**config.mk**
```make
export PLATFORM = asap7
export DESIGN_NAME = alu_issue
export DESIGN_NICKNAME = d
export VERILOG_FILES = /design/src/rtl/alu_issue.sv
export SDC_FILE = /design/constraint.sdc
export NUM_CORES = 1
export LEC_CHECK = 0
export BUFFER_PORTS_ARGS = -buffer_cell BUFx4_ASAP7_75t_R
export CORE_MARGIN = 1
export CORE_UTILIZATION = 45
export CORNER = TC
export DETAILED_ROUTE_END_ITERATION = 8
export MAX_ROUTING_LAYER = M5
export PLACE_DENSITY = 0.73
export SYNTH_ARGS = -nofsm -noshare
export SYNTH_HDL_FRONTEND = slang
export SYNTH_SLANG_ARGS = --single-unit
```
**constraint.sdc**
```tcl
# times in ps, capacitances in fF
create_clock -name clk -period 195 [get_ports clk]
set_input_delay 39 -clock clk [delete_from_list [all_inputs] [get_ports clk]]
set_output_delay 39 -clock clk [all_outputs]
set_load 3 [all_outputs]
```
**src/rtl/alu_issue.sv**
```systemverilog
// Issue front end for the datapath ALU: request handshake -> ALU drive -> captured result handshake.
// Optional macro ALU_ISSUE_CARRY_CHAIN_EN keeps a carry flag so ADC/SBB can chain multi-word arithmetic.
`ifndef NBITS
`define NBITS 8
`endif

module alu_issue #(
    parameter int NBITS = `NBITS
) (
    input  logic             clk,
    input  logic             rst,
    input  logic             req_valid,
    output logic             req_ready,
    input  logic [2:0]       req_op,
    input  logic [NBITS-1:0] req_a,
    input  logic [NBITS-1:0] req_b,
    output logic [1:0]       alu_f,
    output logic [NBITS-1:0] alu_a,
    output logic [NBITS-1:0] alu_b,
    output logic             alu_c_in,
    input  logic [NBITS-1:0] alu_y,
    input  logic             alu_c_out,
    output logic             res_valid,
    input  logic             res_ready,
    output logic [NBITS-1:0] res_data,
    output logic             res_carry
);

    typedef enum logic [1:0] {IDLE, EXEC, HOLD} state_t;

    state_t           state;
    state_t           state_next;
    logic             accept;
    logic             capture;
    logic             adc_c_in;
    logic             sbb_c_in;
    logic [1:0]       dec_f;
    logic [NBITS-1:0] dec_b;
    logic             dec_c_in;

    assign accept  = req_valid && req_ready;
    assign capture = (state == EXEC);

    always_ff @(posedge clk) begin
        if (rst) state <= IDLE;
        else     state <= state_next;
    end

    always_comb begin
        state_next = state;
        case (state)
            IDLE:    if (accept) state_next = EXEC;
            EXEC:    state_next = HOLD;
            HOLD:    if (res_ready) state_next = IDLE;
            default: state_next = IDLE;
        endcase
    end

    always_comb begin
        req_ready = (state == IDLE) && !rst;
        res_valid = (state == HOLD);
    end

`ifdef ALU_ISSUE_CARRY_CHAIN_EN
    logic carry_flag;

    assign adc_c_in = carry_flag;
    assign sbb_c_in = carry_flag;

    // The flag only moves on arithmetic captures, so it doubles as the reported carry.
    always_ff @(posedge clk) begin
        if (rst) begin
            res_data   <= '0;
            carry_flag <= 1'b0;
        end else if (capture) begin
            res_data <= alu_y;
            if (alu_f == 2'b11) carry_flag <= alu_c_out;
        end
    end

    assign res_carry = carry_flag;
`else
    assign adc_c_in = 1'b0;
    assign sbb_c_in = 1'b1;

    always_ff @(posedge clk) begin
        if (rst) begin
            res_data  <= '0;
            res_carry <= 1'b0;
        end else if (capture) begin
            res_data  <= alu_y;
            res_carry <= (alu_f == 2'b11) && alu_c_out;
        end
    end
`endif

    // Subtraction is A + ~B + c_in; INC is A + 0 + 1.
    always_comb begin
        dec_f    = (req_op < 3'd3) ? req_op[1:0] : 2'b11;
        dec_b    = req_b;
        dec_c_in = 1'b0;
        case (req_op)
            3'd4: dec_c_in = adc_c_in;
            3'd5: begin
                dec_b    = ~req_b;
                dec_c_in = 1'b1;
            end
            3'd6: begin
                dec_b    = ~req_b;
                dec_c_in = sbb_c_in;
            end
            3'd7: begin
                dec_b    = '0;
                dec_c_in = 1'b1;
            end
            default: ;
        endcase
    end

    always_ff @(posedge clk) begin
        if (rst) begin
            alu_f    <= 2'b00;
            alu_a    <= '0;
            alu_b    <= '0;
            alu_c_in <= 1'b0;
        end else if (accept) begin
            alu_f    <= dec_f;
            alu_a    <= req_a;
            alu_b    <= dec_b;
            alu_c_in <= dec_c_in;
        end
    end

endmodule

```
After elaboration in Yosys (flattened, before gate mapping)
Cells that the tools add are included.

Register bits after elaboration: 30. Logic and storage cells: 31. Input bits: 32. Output and inout port bits: 30.

$lt $le $gt $ge: 1. Bitwise gates (word level): 1. Eq/ne operators: 8. Muxes and demuxes: 6. Reduce and logical (&&, ||, !) cells: 8.

Operators with widths (count): case mux 8 bit (2 select lines) (1); == test 3 bit, second input constant (3); inverter 8 bit (1); 2-to-1 mux 2 bit (3); case mux 2 bit (3 select lines) (1); == test 2 bit, second input constant (2); logical AND 1 bit (3); < comparator 3 x 2 -> 1 bit, second input constant (1); OR reduction 3 bit (1); == test 2 x 1 -> 1 bit, second input constant (1); zero test 2 bit (1); inequality test 2 x 1 -> 1 bit, second input constant (1); inequality test 2 bit, second input constant (1); AND reduction 2 bit (1); OR reduction 2 bit (1); zero test 1 bit (1); 2-to-1 mux 1 bit (1).

Depth between registers and ports, before layout
Gate-level depths: netlist (run 1).

Depth in word-level cells: 5. Depth in mapped cells: 5. Depth with buffers taken out: 3.

Worst setup path before layout (run 1)
Ideal clock, no wire load.

Kind: register to register. Start point: register state[0]. End point: register alu_a[0]. Setup slack: 11.0 ps. Arrival: 163.6 ps. Stages on the path, launching flop included: 5. Library setup time: 20.4 ps. Clock period less this slack: 184.0 ps. Buffers on the path: 1. Path through: DFFHQNx1 INVx1 OR4x1 BUFx6f AOI211x1.

Cells in the longest elaborated chain, start to end: 3.

Ends and longest elaborated chain: start, declared (RTL line 31) `state_t state;`; start signal, assigned (RTL line 46) `else state <= state_next;`; zero test 2 bit (RTL line 60) `req_ready = (state == IDLE) && !rst;`; logical AND 1 bit (RTL line 60); logical AND 1 bit (RTL line 41) `assign accept = req_valid && req_ready;`; end signal, assigned (RTL line 128) `alu_a <= req_a;`; end, declared (RTL line 18) `output logic [NBITS-1:0] alu_a,`.

Every way passes these cells. A chain may end at the register's enable or synchronous reset.

Worst setup path after layout (run 1)
Start point: register state[1]. End point: output port req_ready.

Cells in the longest elaborated chain, start to end: 2.

Ends and longest elaborated chain: zero test 2 bit (RTL line 60); logical AND 1 bit (RTL line 60); end, declared (RTL line 13) `output logic req_ready,`.

Every way passes these cells.

==> flow_summary_export.csv, run 1 <==
group,metric,value,unit
die,coreArea,51.2,um2
min_path,hold_path_depth,3,
timing,final_max_slew_viol_count,0,
synthesis,netlist_area,24.4,um2
synthesis,ys_ff_latch,30,
run_status,violations,"negative setup slack",
pwr,p_per_area,14000,nW/um2
critical_path,crit_required,156,ps
global_route,grt_usage,9.37,%
die,die-area,87.6,um2
global_route,grt_pass1_vias,1819,
critical_path,max_stage_delay,66,ps
pwr,irDropWorstVdd,3420,uV
clock_tree,root_buffer,"BUFx2",
routing,drc,0,
timing,fmax,4430,MHz
timing,tns,-517,ps
min_path,min_path_type,"in -> reg",
timing,rsz0062_at_grt,"true",
critical_path,r2r-start,"state[1]",
layout,drive_gt1_share,53.2,%
synthesis,synthesis.nets,218,
critical_path,worstPathCellList,"BUFx3 > AND3x1 > BUFx6f",
layout,finalNetCount,311,
routing,drt_iter0_drc,50,
synthesis,synthSimpleGateAreaFrac,19.7,%
placed_design,place.gp.congestion,0.530,
critical_path,cp-end-kind,"primary output",
layout,diodes,0,
global_route,grt_pass1_wl,802,um
timing,finalHoldViolCount,0,
clock_tree,clk_pin_slew,29,ps
die,die-height,9.36,um
timing,fin_worst_skew,4.97,ps
synthesis,yosysTopAreaCell,"DFFHQNx1",
routing,wl_per_cell,1.56,um
synthesis,synth_comb_area_leader,"compound AO/OA/AOI/OAI gates",
clock_tree,cts_tree,"done",
placed_design,dp_hpwl,360,um
synthesis,synth_compound_area_share,28.3,%
pwr,finalPower,497,uW
timing,setup_viol,29,
placed_design,io_buffer_count,61,
routing,vias,1898,
routing,firstDrtPassIters,3,
clock_tree,cts_buffer_depth,2,
clock_tree,cts_buffers,5,
die,initial_core_util,47.6,%
layout,syn2layout_area_growth,45.3,%
timing,fin_crit,226,ps
timing,fin_ws,-30.8,ps
synthesis,synth-xor-area-share,0.658,%
pwr,cellLeakagePower,0.0337,uW
clock_tree,postCtsHoldBufs,0,
min_path,min-delay-start,"rst",
layout,utilization,69.2,%
min_path,hold_path_end,"alu_a[7]",
placed_design,dpl_worst_slack,0.770,ps
timing,period_share,116,%
synthesis,synth_cells,186,
timing,slew_headroom,79.9,%
routing,ant_nets,0,
global_route,grt_max_degree,20,
routing,wirelength,519,um
synthesis,synth_fa_ha_area_share,0,%
clock_tree,htree_levels,2,
run_status,status,"finished with violations",
critical_path,rr_endpoint,"alu_a[0]",
synthesis,synth_top_area_share,35.9,%
synthesis,yosysWarnings,1,
die,rows,26,
critical_path,timing_worst_setup_path_type,"reg -> out",
clock_tree,clk_latency,51,ps
die,die_w,9.36,um
synthesis,seq_area_frac_synth,35.9,%
critical_path,startpoint_type,"register",
critical_path,r2r_slack,-26,ps
critical_path,crit_arrival,187,ps
critical_path,r2r_cells,5,
flow_run,drv_cap,0,
synthesis,ys_types,22,
global_route,grt_overflow,0,
synthesis,syn_avg_cell_area,0.131,um2
clock_tree,clkSinkCount,30,
routing,viasPerCell,5.72,
synthesis,yosys-top-cells-area,"DFFHQNx1 (36%), INVx1 (8.8%), AOI211x1 (7.9%), AO31x2 (7.7%), OA31x2 (7.2%)",
die,io_pins,62,
critical_path,crit_path_top_delay_cell,"DFFHQNx1",
critical_path,path_max_fanout,3,
timing,tightest_slew,64.3,ps
-- stage by stage --
stage                     cells  hold slack (ps)  cell area [um2]
after floorplan             186             56.6             24.4
after global placement      297             58.4             31.7
after detailed placement    297             58.2             31.7
after CTS                   314             28.5             33.4
after global routing        332             25.7             35.4
final                       332             29.3             35.4
-- kinds of logic (layout without fill, tap and decap cells) --
family | Yosys count | count (layout)
AOI/OAI and AO/OA | 39 | 39
and+or+nand+nor | 52 | 52
xor gates and xnor gates | 1 | 1
buffers and inverters | 64 | 158
DFF | 30 | 30
-- worst max-delay path: cells and delay by family (launching register included) --
kind / cells / cell delay (ps)
buf+inv: 2 / 43
simple gates: 1 / 26
flops: 1 / 66
-- worst max-delay path by stage --
stage,from,to,slack [ps],cells past startpoint
after floorplan,state[0],alu_a[0],11,4
final,state[1],req_ready,-31,3
after global placement,rst,req_ready,1,5
after detailed placement,rst,req_ready,0.8,5
after CTS,state[1],req_ready,-31,3
after global routing,state[1],req_ready,-40,3
-- metal layers --
| metal | wire length (um) | share of wire, % | vias to the layer above | track usage (%) |
|---|---|---|---|---|
| M6 | 0 | 0 | 0 | - |
| M4 | 29 | 5.6 | 44 | 2.77 |
| M1 | - | - | 798 | - |
| M5 | 42 | 8.1 | 0 | 4.01 |
| M7 | 0 | 0 | - | - |
| M2 | 201 | 39 | 958 | 14.4 |
| M3 | 245 | 47 | 98 | 14.1 |
-- report_power, final --
| part | internal [uW] | total (uW) | switching, uW |
|---|---|---|---|
| logic | 92.0 | 163 | 71.2 |
| clock network | 61.6 | 124 | 62.9 |
| registers | 201 | 209 | 8.00 |
| total | 355 | 497 | 142 |
-- layout by cell type, fill, tap and decap left out, drive strengths merged --
| master | netlist | layout |
|---|---|---|
| OAI21 | 1 | 1 |
| AND2 | 11 | 11 |
| AND3 | 10 | 10 |
| OA211 | 8 | 8 |
| OA21 | 3 | 3 |
| BUF | 14 | 108 |
| OR3 | 8 | 8 |
| INV | 50 | 50 |
| AND5 | 1 | 1 |
| NOR2 | 10 | 10 |
| OA31 | 8 | 8 |
| AND4 | 11 | 11 |
| DFFHQN | 30 | 30 |
| XOR2 | 1 | 1 |
| AO31 | 8 | 8 |
| OR4 | 1 | 1 |
| AOI211 | 11 | 11 |
-- cells in the mapped netlist, drive strengths merged --
cell and count:
NOR2 10, INV 50, AND3 10, AND4 11, AO31 8, XOR2 1
OA31 8, OR4 1, AND2 11, OA21 3, DFFHQN 30, BUF 14
AND5 1, AOI211 11, OA211 8, OR3 8, OAI21 1
-- area by class of cell --
| cell class | instances | area [um2] |
|---|---|---|
| fill | 285 | 15.8 |
| multi-input combinational | 92 | 11.9 |
| timing repair buffer | 100 | 10.2 |
| sequential | 30 | 8.75 |
| inverter | 50 | 2.22 |
| tap | 52 | 1.52 |
| clock buffer | 8 | 0.758 |
-- state kept, by name (all words and copies together), names as in the netlist --
name / flops
res_carry: 1
state: 2
alu_b: 8
res_data: 8
alu_a: 8
alu_f: 2
alu_c_in: 1
-- repair_timing --
action                     4_1_cts  5_1_grt
gates resized for setup          7       20
cloned                           2        1
pin swaps                        4       11
setup buffers                    7       17
setup endpoints to repair        9       43
Note: power is estimated with default switching activity, not from simulation.
==> run 2, diff against run 1 <==
--- a/config.mk
+++ b/config.mk
@@ -5,6 +5,7 @@
 export SDC_FILE = /design/constraint.sdc
 export NUM_CORES = 1
 export LEC_CHECK = 0
+export ABC_AREA = 1
 export BUFFER_PORTS_ARGS = -buffer_cell BUFx4_ASAP7_75t_R
 export CORE_MARGIN = 1
 export CORE_UTILIZATION = 45
==> flow_summary_export.csv, run 2 <==
group,metric,value,unit
flow_run,drv_cap,0,
placed_design,place.gp.congestion,0.522,
clock_tree,clk_latency,50,ps
pwr,netSwitchingFraction,30.5,%
critical_path,r2r_slack,-12,ps
die,die_w,9.25,um
synthesis,ys_types,18,
timing,fin_worst_skew,4.45,ps
die,initial_core_util,46.9,%
synthesis,synth_cells,201,
run_status,status,"finished with violations",
die,io_pins,62,
timing,fin_ws,-33.5,ps
synthesis,syn_avg_cell_area,0.118,um2
clock_tree,cts_buffer_depth,2,
synthesis,synth_top_area_share,37.0,%
critical_path,crit_required,156,ps
timing,tightest_slew,52.1,ps
pwr,cellLeakagePower,0.0351,uW
placed_design,post-place-cells,320,
pwr,pwr-share-comb,32.7,%
min_path,hold_path_depth,3,
routing,m2_length,178,um
layout,syn2layout_area_growth,49.7,%
timing,final_max_slew_viol_count,0,
pwr,p_seq_share,43.3,%
die,die-area,85.6,um2
synthesis,ys_top_cells_by_count,"INVx1 (49), OAI21x1 (43), DFFHQNx1 (30)",
global_route,grt_pass1_wl,656,um
critical_path,crit_arrival,189,ps
layout,final_common_cell,"BUFx4",
die,coreArea,50.4,um2
synthesis,synthesis.nets,233,
run_status,violations,"negative setup slack",
critical_path,timing_worst_setup_path_type,"reg -> out",
routing,drt_iter0_drc,5,
synthesis,ys.flop_type,"DFFHQNx1",
critical_path,max_stage_delay,70,ps
pwr,p_int,334,uW
clock_tree,postCtsHoldBufs,0,
layout,finalNetCount,331,
timing,rsz0062_at_grt,"true",
critical_path,r2r_cells,6,
pwr,clockPowerShare,24.0,%
clock_tree,cts_tree,"done",
synthesis,ys_ff_latch,30,
routing,firstDrtPassIters,3,
critical_path,path_max_fanout,2,
routing,wirelength,416,um
pwr,irDropWorstVdd,3570,uV
synthesis,yosysTopAreaCell,"DFFHQNx1",
timing,setup_viol,13,
synthesis,netlist_area,23.7,um2
min_path,min_path_type,"in -> reg",
placed_design,dp_hpwl,327,um
clock_tree,root_buffer,"BUFx2",
global_route,grt_max_degree,18,
timing,slew_headroom,83.7,%
routing,wl_m4,26,um
die,rows,26,
synthesis,yosysMostFrequentCell,"INVx1",
critical_path,r2r-start,"state[1]",
critical_path,cp-end-kind,"primary output",
timing,fmax,4380,MHz
routing,ant_nets,0,
global_route,grt_usage,7.78,%
layout,design_area,35.4,um2
clock_tree,cts_buffers,5,
critical_path,startpoint_type,"register",
clock_tree,clkSinkCount,30,
synthesis,async_reset_ff_share,0,%
critical_path,setup.worst_path.end,"req_ready",
pwr,p_per_area,13600,nW/um2
placed_design,dpl_cell_area,32.2,um2
critical_path,cp-startpoint,"state[1]",
synthesis,yosysWarnings,1,
global_route,grt_overflow,0,
die,die-height,9.25,um
critical_path,worstPathCellList,"NAND2x2 > INVx2 > NAND2x2 > INVx2 > BUFx6f",
layout,final_cell_mix,"BUFx4 (48), INVx1 (44), OAI21x1 (43)",
timing,finalHoldViolCount,0,
critical_path,crit_path_top_delay_cell,"DFFHQNx2",
layout,fin_cells,352,
timing,fin_crit,228,ps
routing,viasPerCell,4.96,
routing,drc,0,
clock_tree,clk_pin_slew,30,ps
global_route,grt_pass1_vias,1634,
layout,top_regs,"alu_a x8, alu_b x8, res_data x8",
clock_tree,htree_levels,2,
synthesis,seq_area_frac_synth,37.0,%
pwr,netSwitchingPower,147,uW
placed_design,dpl_worst_slack,3.94,ps
placed_design,io_buffer_count,61,
critical_path,rr_endpoint,"alu_a[3]",
routing,wl_m3,187,um
synthesis,yosys-top-cells-area,"DFFHQNx1 (37%), OAI21x1 (21%), NOR2x1 (11%), INVx1 (9.1%), AOI21x1 (4.9%)",
routing,wl_per_cell,1.18,um
layout,nFillCells,306,
routing,vias,1747,
layout,drive_gt1_share,44.3,%
layout,diodes,0,
timing,period_share,117,%
run 2: worst min-delay path by stage:
stage,startpoint,endpoint
floorplan,alu_y[4],res_data[4]
global placement,res_data[1],res_data[1]
detailed placement,res_data[1],res_data[1]
CTS,alu_y[4],res_data[4]
global route,alu_y[4],res_data[4]
finish,alu_y[4],res_data[4]
run 2: power groups by stage:
stage | Clock, uW | Sequential [uW] | Combinational [uW]
finish | 116 | 208 | 157
detailed placement | 0 | 217 | 137
CTS | 118 | 209 | 141
global route | 126 | 209 | 164
global placement | 0 | 217 | 137
floorplan | 0 | 216 | 83.5
run 2: final cells by class:
type	instances	area [um2]	area share, %
clock buffer	8	0.714	2.02
inverter	52	2.46	6.95
multi-input combinational	111	11.7	33.0
sequential	30	8.76	24.7
tap	52	1.52	4.28
timing repair buffer	99	10.3	29.0
run 2: cells by family (layout without fill, tap and decap cells):
logic type             count (synthesis)  in the layout  share of synthesized area (%)
AO/OA/AOI/OAI                         55             55                           26.9
buffers and inverters                 60            159                           13.6
flip-flops                            30             30                           37.0
AND/OR/NAND/NOR                       56             56                           22.6
run 2: worst max-delay path, delay by kind of cell, from the launching register on:
family | cells | cell delay (ps)
AND/OR/NAND/NOR | 2 | 30
buffers and inverters | 3 | 38
flip-flops | 1 | 70
run 2: repair_timing:
item | in CTS | in global routing
pin swaps | 2 | 10
setup buffers | 4 | 19
setup endpoints to repair | 4 | 51
gates resized for setup | 5 | 23
cloned | 0 | 3
run 2: metal layers:
layer	GRT usage [%]	vias up	share of wire, %
M2	13.2	849	43
M4	2.22	31	6.3
M6	-	0	0
M3	10.6	72	45
M1	-	795	-
M5	3.55	0	5.8
M7	-	-	0
run 2: metrics by stage:
step                      TNS (ps)  hold slack, ps  utilization (%)  total power, uW
final                         -141            10.9             70.3              481
after global routing          -281            5.46             70.3              499
after CTS                     -100            9.30             66.1              468
after detailed placement         0            52.9             63.8              354
after global placement           0            52.3             63.8              353
after floorplan              -1.85            43.6                -              300
==> run 3, diff against run 2 <==
--- a/config.mk
+++ b/config.mk
@@ -7,12 +7,15 @@
 export LEC_CHECK = 0
 export ABC_AREA = 1
 export BUFFER_PORTS_ARGS = -buffer_cell BUFx4_ASAP7_75t_R
+export CELL_PAD_IN_SITES_DETAIL_PLACEMENT = 1
+export CELL_PAD_IN_SITES_GLOBAL_PLACEMENT = 2
 export CORE_MARGIN = 1
-export CORE_UTILIZATION = 45
+export CORE_UTILIZATION = 31
 export CORNER = TC
 export DETAILED_ROUTE_END_ITERATION = 8
+export GPL_TIMING_DRIVEN = 0
 export MAX_ROUTING_LAYER = M5
-export PLACE_DENSITY = 0.73
+export PLACE_DENSITY_LB_ADDON = 0.1
 export SYNTH_ARGS = -nofsm -noshare
 export SYNTH_HDL_FRONTEND = slang
 export SYNTH_SLANG_ARGS = --single-unit
==> flow_summary_export.csv, run 3 (synthesized netlist as in run 2, its figures left out) <==
group,metric,value,unit
timing,fmax,4310,MHz
critical_path,r2r_cells,6,
placed_design,io_buffer_count,60,
layout,utilization,49.2,%
critical_path,crit_required,156,ps
routing,wirelength,509,um
layout,finalNetCount,332,
critical_path,worstPathCellList,"NAND2x2 > INVx2 > NAND2x2 > INVx2 > BUFx6f",
routing,firstDrtPassIters,2,
pwr,p_per_area,13500,nW/um2
timing,setup_viol,15,
clock_tree,cts_buffers,5,
layout,nFillCells,541,
die,initial_core_util,31.5,%
clock_tree,cts_buffer_depth,2,
clock_tree,clkSinkCount,30,
pwr,p_int,346,uW
routing,drt_iter0_drc,2,
clock_tree,clk_latency,50,ps
min_path,min-delay-start,"alu_y[4]",
timing,finalHoldViolCount,0,
critical_path,timing_worst_setup_path_type,"reg -> out",
critical_path,r2r_slack,-14,ps
clock_tree,postCtsHoldBufs,0,
die,die-height,10.7,um
pwr,netSwitchingFraction,30.8,%
critical_path,r2r-start,"state[1]",
pwr,p_seq_share,41.7,%
min_path,hold_path_end,"res_data[4]",
timing,slew_headroom,71.6,%
placed_design,dpl_worst_slack,-32.5,ps
timing,fin_crit,232,ps
pwr,netSwitchingPower,154,uW
timing,tightest_slew,90.8,ps
placed_design,place.gp.congestion,0.509,
clock_tree,clk_pin_slew,30,ps
run_status,status,"finished with violations",
global_route,grt_max_degree,11,
critical_path,startpoint_type,"register",
pwr,cellLeakagePower,0.0377,uW
layout,syn2layout_area_growth,56.3,%
global_route,grt_pass1_wl,836,um
pwr,finalPower,500,uW
critical_path,cp-end-kind,"primary output",
global_route,grt_overflow,0,
pwr,clockPowerShare,25.2,%
pwr,irDropWorstVdd,2820,uV
global_route,grt_pass1_vias,1911,
routing,ant_nets,0,
min_path,hold_path_depth,3,
layout,drive_gt1_share,46.2,%
min_path,min_path_type,"in -> reg",
routing,wl_per_cell,1.39,um
routing,drc,0,
critical_path,crit_arrival,193,ps
clock_tree,cts_tree,"done",
layout,final_cell_mix,"BUFx4 (47), INVx1 (44), OAI21x1 (43)",
routing,viasPerCell,4.97,
clock_tree,htree_levels,2,
die,die_w,10.7,um
critical_path,crit_path_top_delay_cell,"DFFHQNx2",
critical_path,path_max_fanout,2,
pwr,pwr-share-comb,33.2,%
die,rows,32,
critical_path,max_stage_delay,71,ps
layout,diodes,0,
global_route,grt_usage,7.57,%
flow_run,drv_cap,0,
routing,vias,1815,
critical_path,crit_buf_inv,3,
die,coreArea,75.1,um2
timing,rsz0062_at_grt,"true",
timing,fin_worst_skew,3.95,ps
critical_path,rr_endpoint,"alu_a[6]",
critical_path,path_delay_family,"flip-flops",
timing,final_max_slew_viol_count,0,
clock_tree,root_buffer,"BUFx2",
die,io_pins,62,
run_status,violations,"negative setup slack",
die,die-area,115,um2
timing,period_share,119,%
timing,fin_ws,-36.9,ps
placed_design,dp_hpwl,371,um
layout,final_common_cell,"BUFx4",
layout,top_regs,"alu_a x8, alu_b x8, res_data x8",
run 3: power by group through the flow:
stage               Sequential (uW)  Clock (uW)  Combinational, uW
floorplan                       216           0               83.5
global placement                217           0                132
detailed placement              217           0                133
CTS                             209         129                154
global route                    209         135                174
finish                          208         126                166
run 3: cell type report:
cell class                      instances  area, um2  area share, %
Multi-Input combinational cell        111       12.6           34.0
Timing Repair Buffer                   92       9.55           25.8
Sequential cell                        30       8.76           23.7
Inverter                               52       2.46           6.66
Tap cell                               64       1.87           5.05
Buffer                                  8       1.02           2.76
Clock buffer                            8      0.758           2.05
run 3: worst register-to-register path, stage delays in order (launching register included):
cell	delay (ps)
DFFHQNx2	71
NAND2x2	18
BUFx3	23
NOR3x2	22
BUFx6f	31
AND2x4	21
NOR2x1	10
run 3: timing repair:
action / CTS / global route
setup buffers: 12 / 19
endpoints found under the setup margin: 22 / 54
gates resized for setup: 36 / 17
gates cloned: 4 / 0
pin swaps: 10 / 11
run 3: worst max-delay path by stage:
stage | end | slack [ps] | startpoint | depth (start not counted)
detailed placement | req_ready | -33 | state[1] | 5
floorplan | req_ready | -2 | state[1] | 4
global placement | req_ready | -32 | state[1] | 5
CTS | req_ready | -40 | state[1] | 5
global route | req_ready | -47 | state[1] | 5
finish | req_ready | -37 | state[1] | 5
run 3: layer usage:
| metal | global-route usage, % | share of wire, % | routed length, um | vias to the layer above |
|---|---|---|---|---|
| M1 | - | - | - | 797 |
| M2 | 12.1 | 39 | 196 | 904 |
| M3 | 11.3 | 46 | 236 | 71 |
| M4 | 2.30 | 7.7 | 39 | 43 |
| M5 | 2.87 | 7.1 | 36 | 0 |
| M6 | - | 0 | 0 | 0 |
| M7 | - | 0 | 0 | - |
run 3: stage by stage:
stage / setup TNS (ps) / instance area, um2 / std cells / hold slack, ps
5_1_grt: -449 / 37.0 / 365 / 6.07
3_3_place_gp: -192 / 31.7 / 325 / 52.5
2_1_floorplan: -1.85 / 23.7 / 201 / 43.6
3_5_place_dp: -194 / 31.7 / 325 / 53.1
6_report: -209 / 37.0 / 365 / 10.1
4_1_cts: -426 / 35.3 / 349 / 8.83
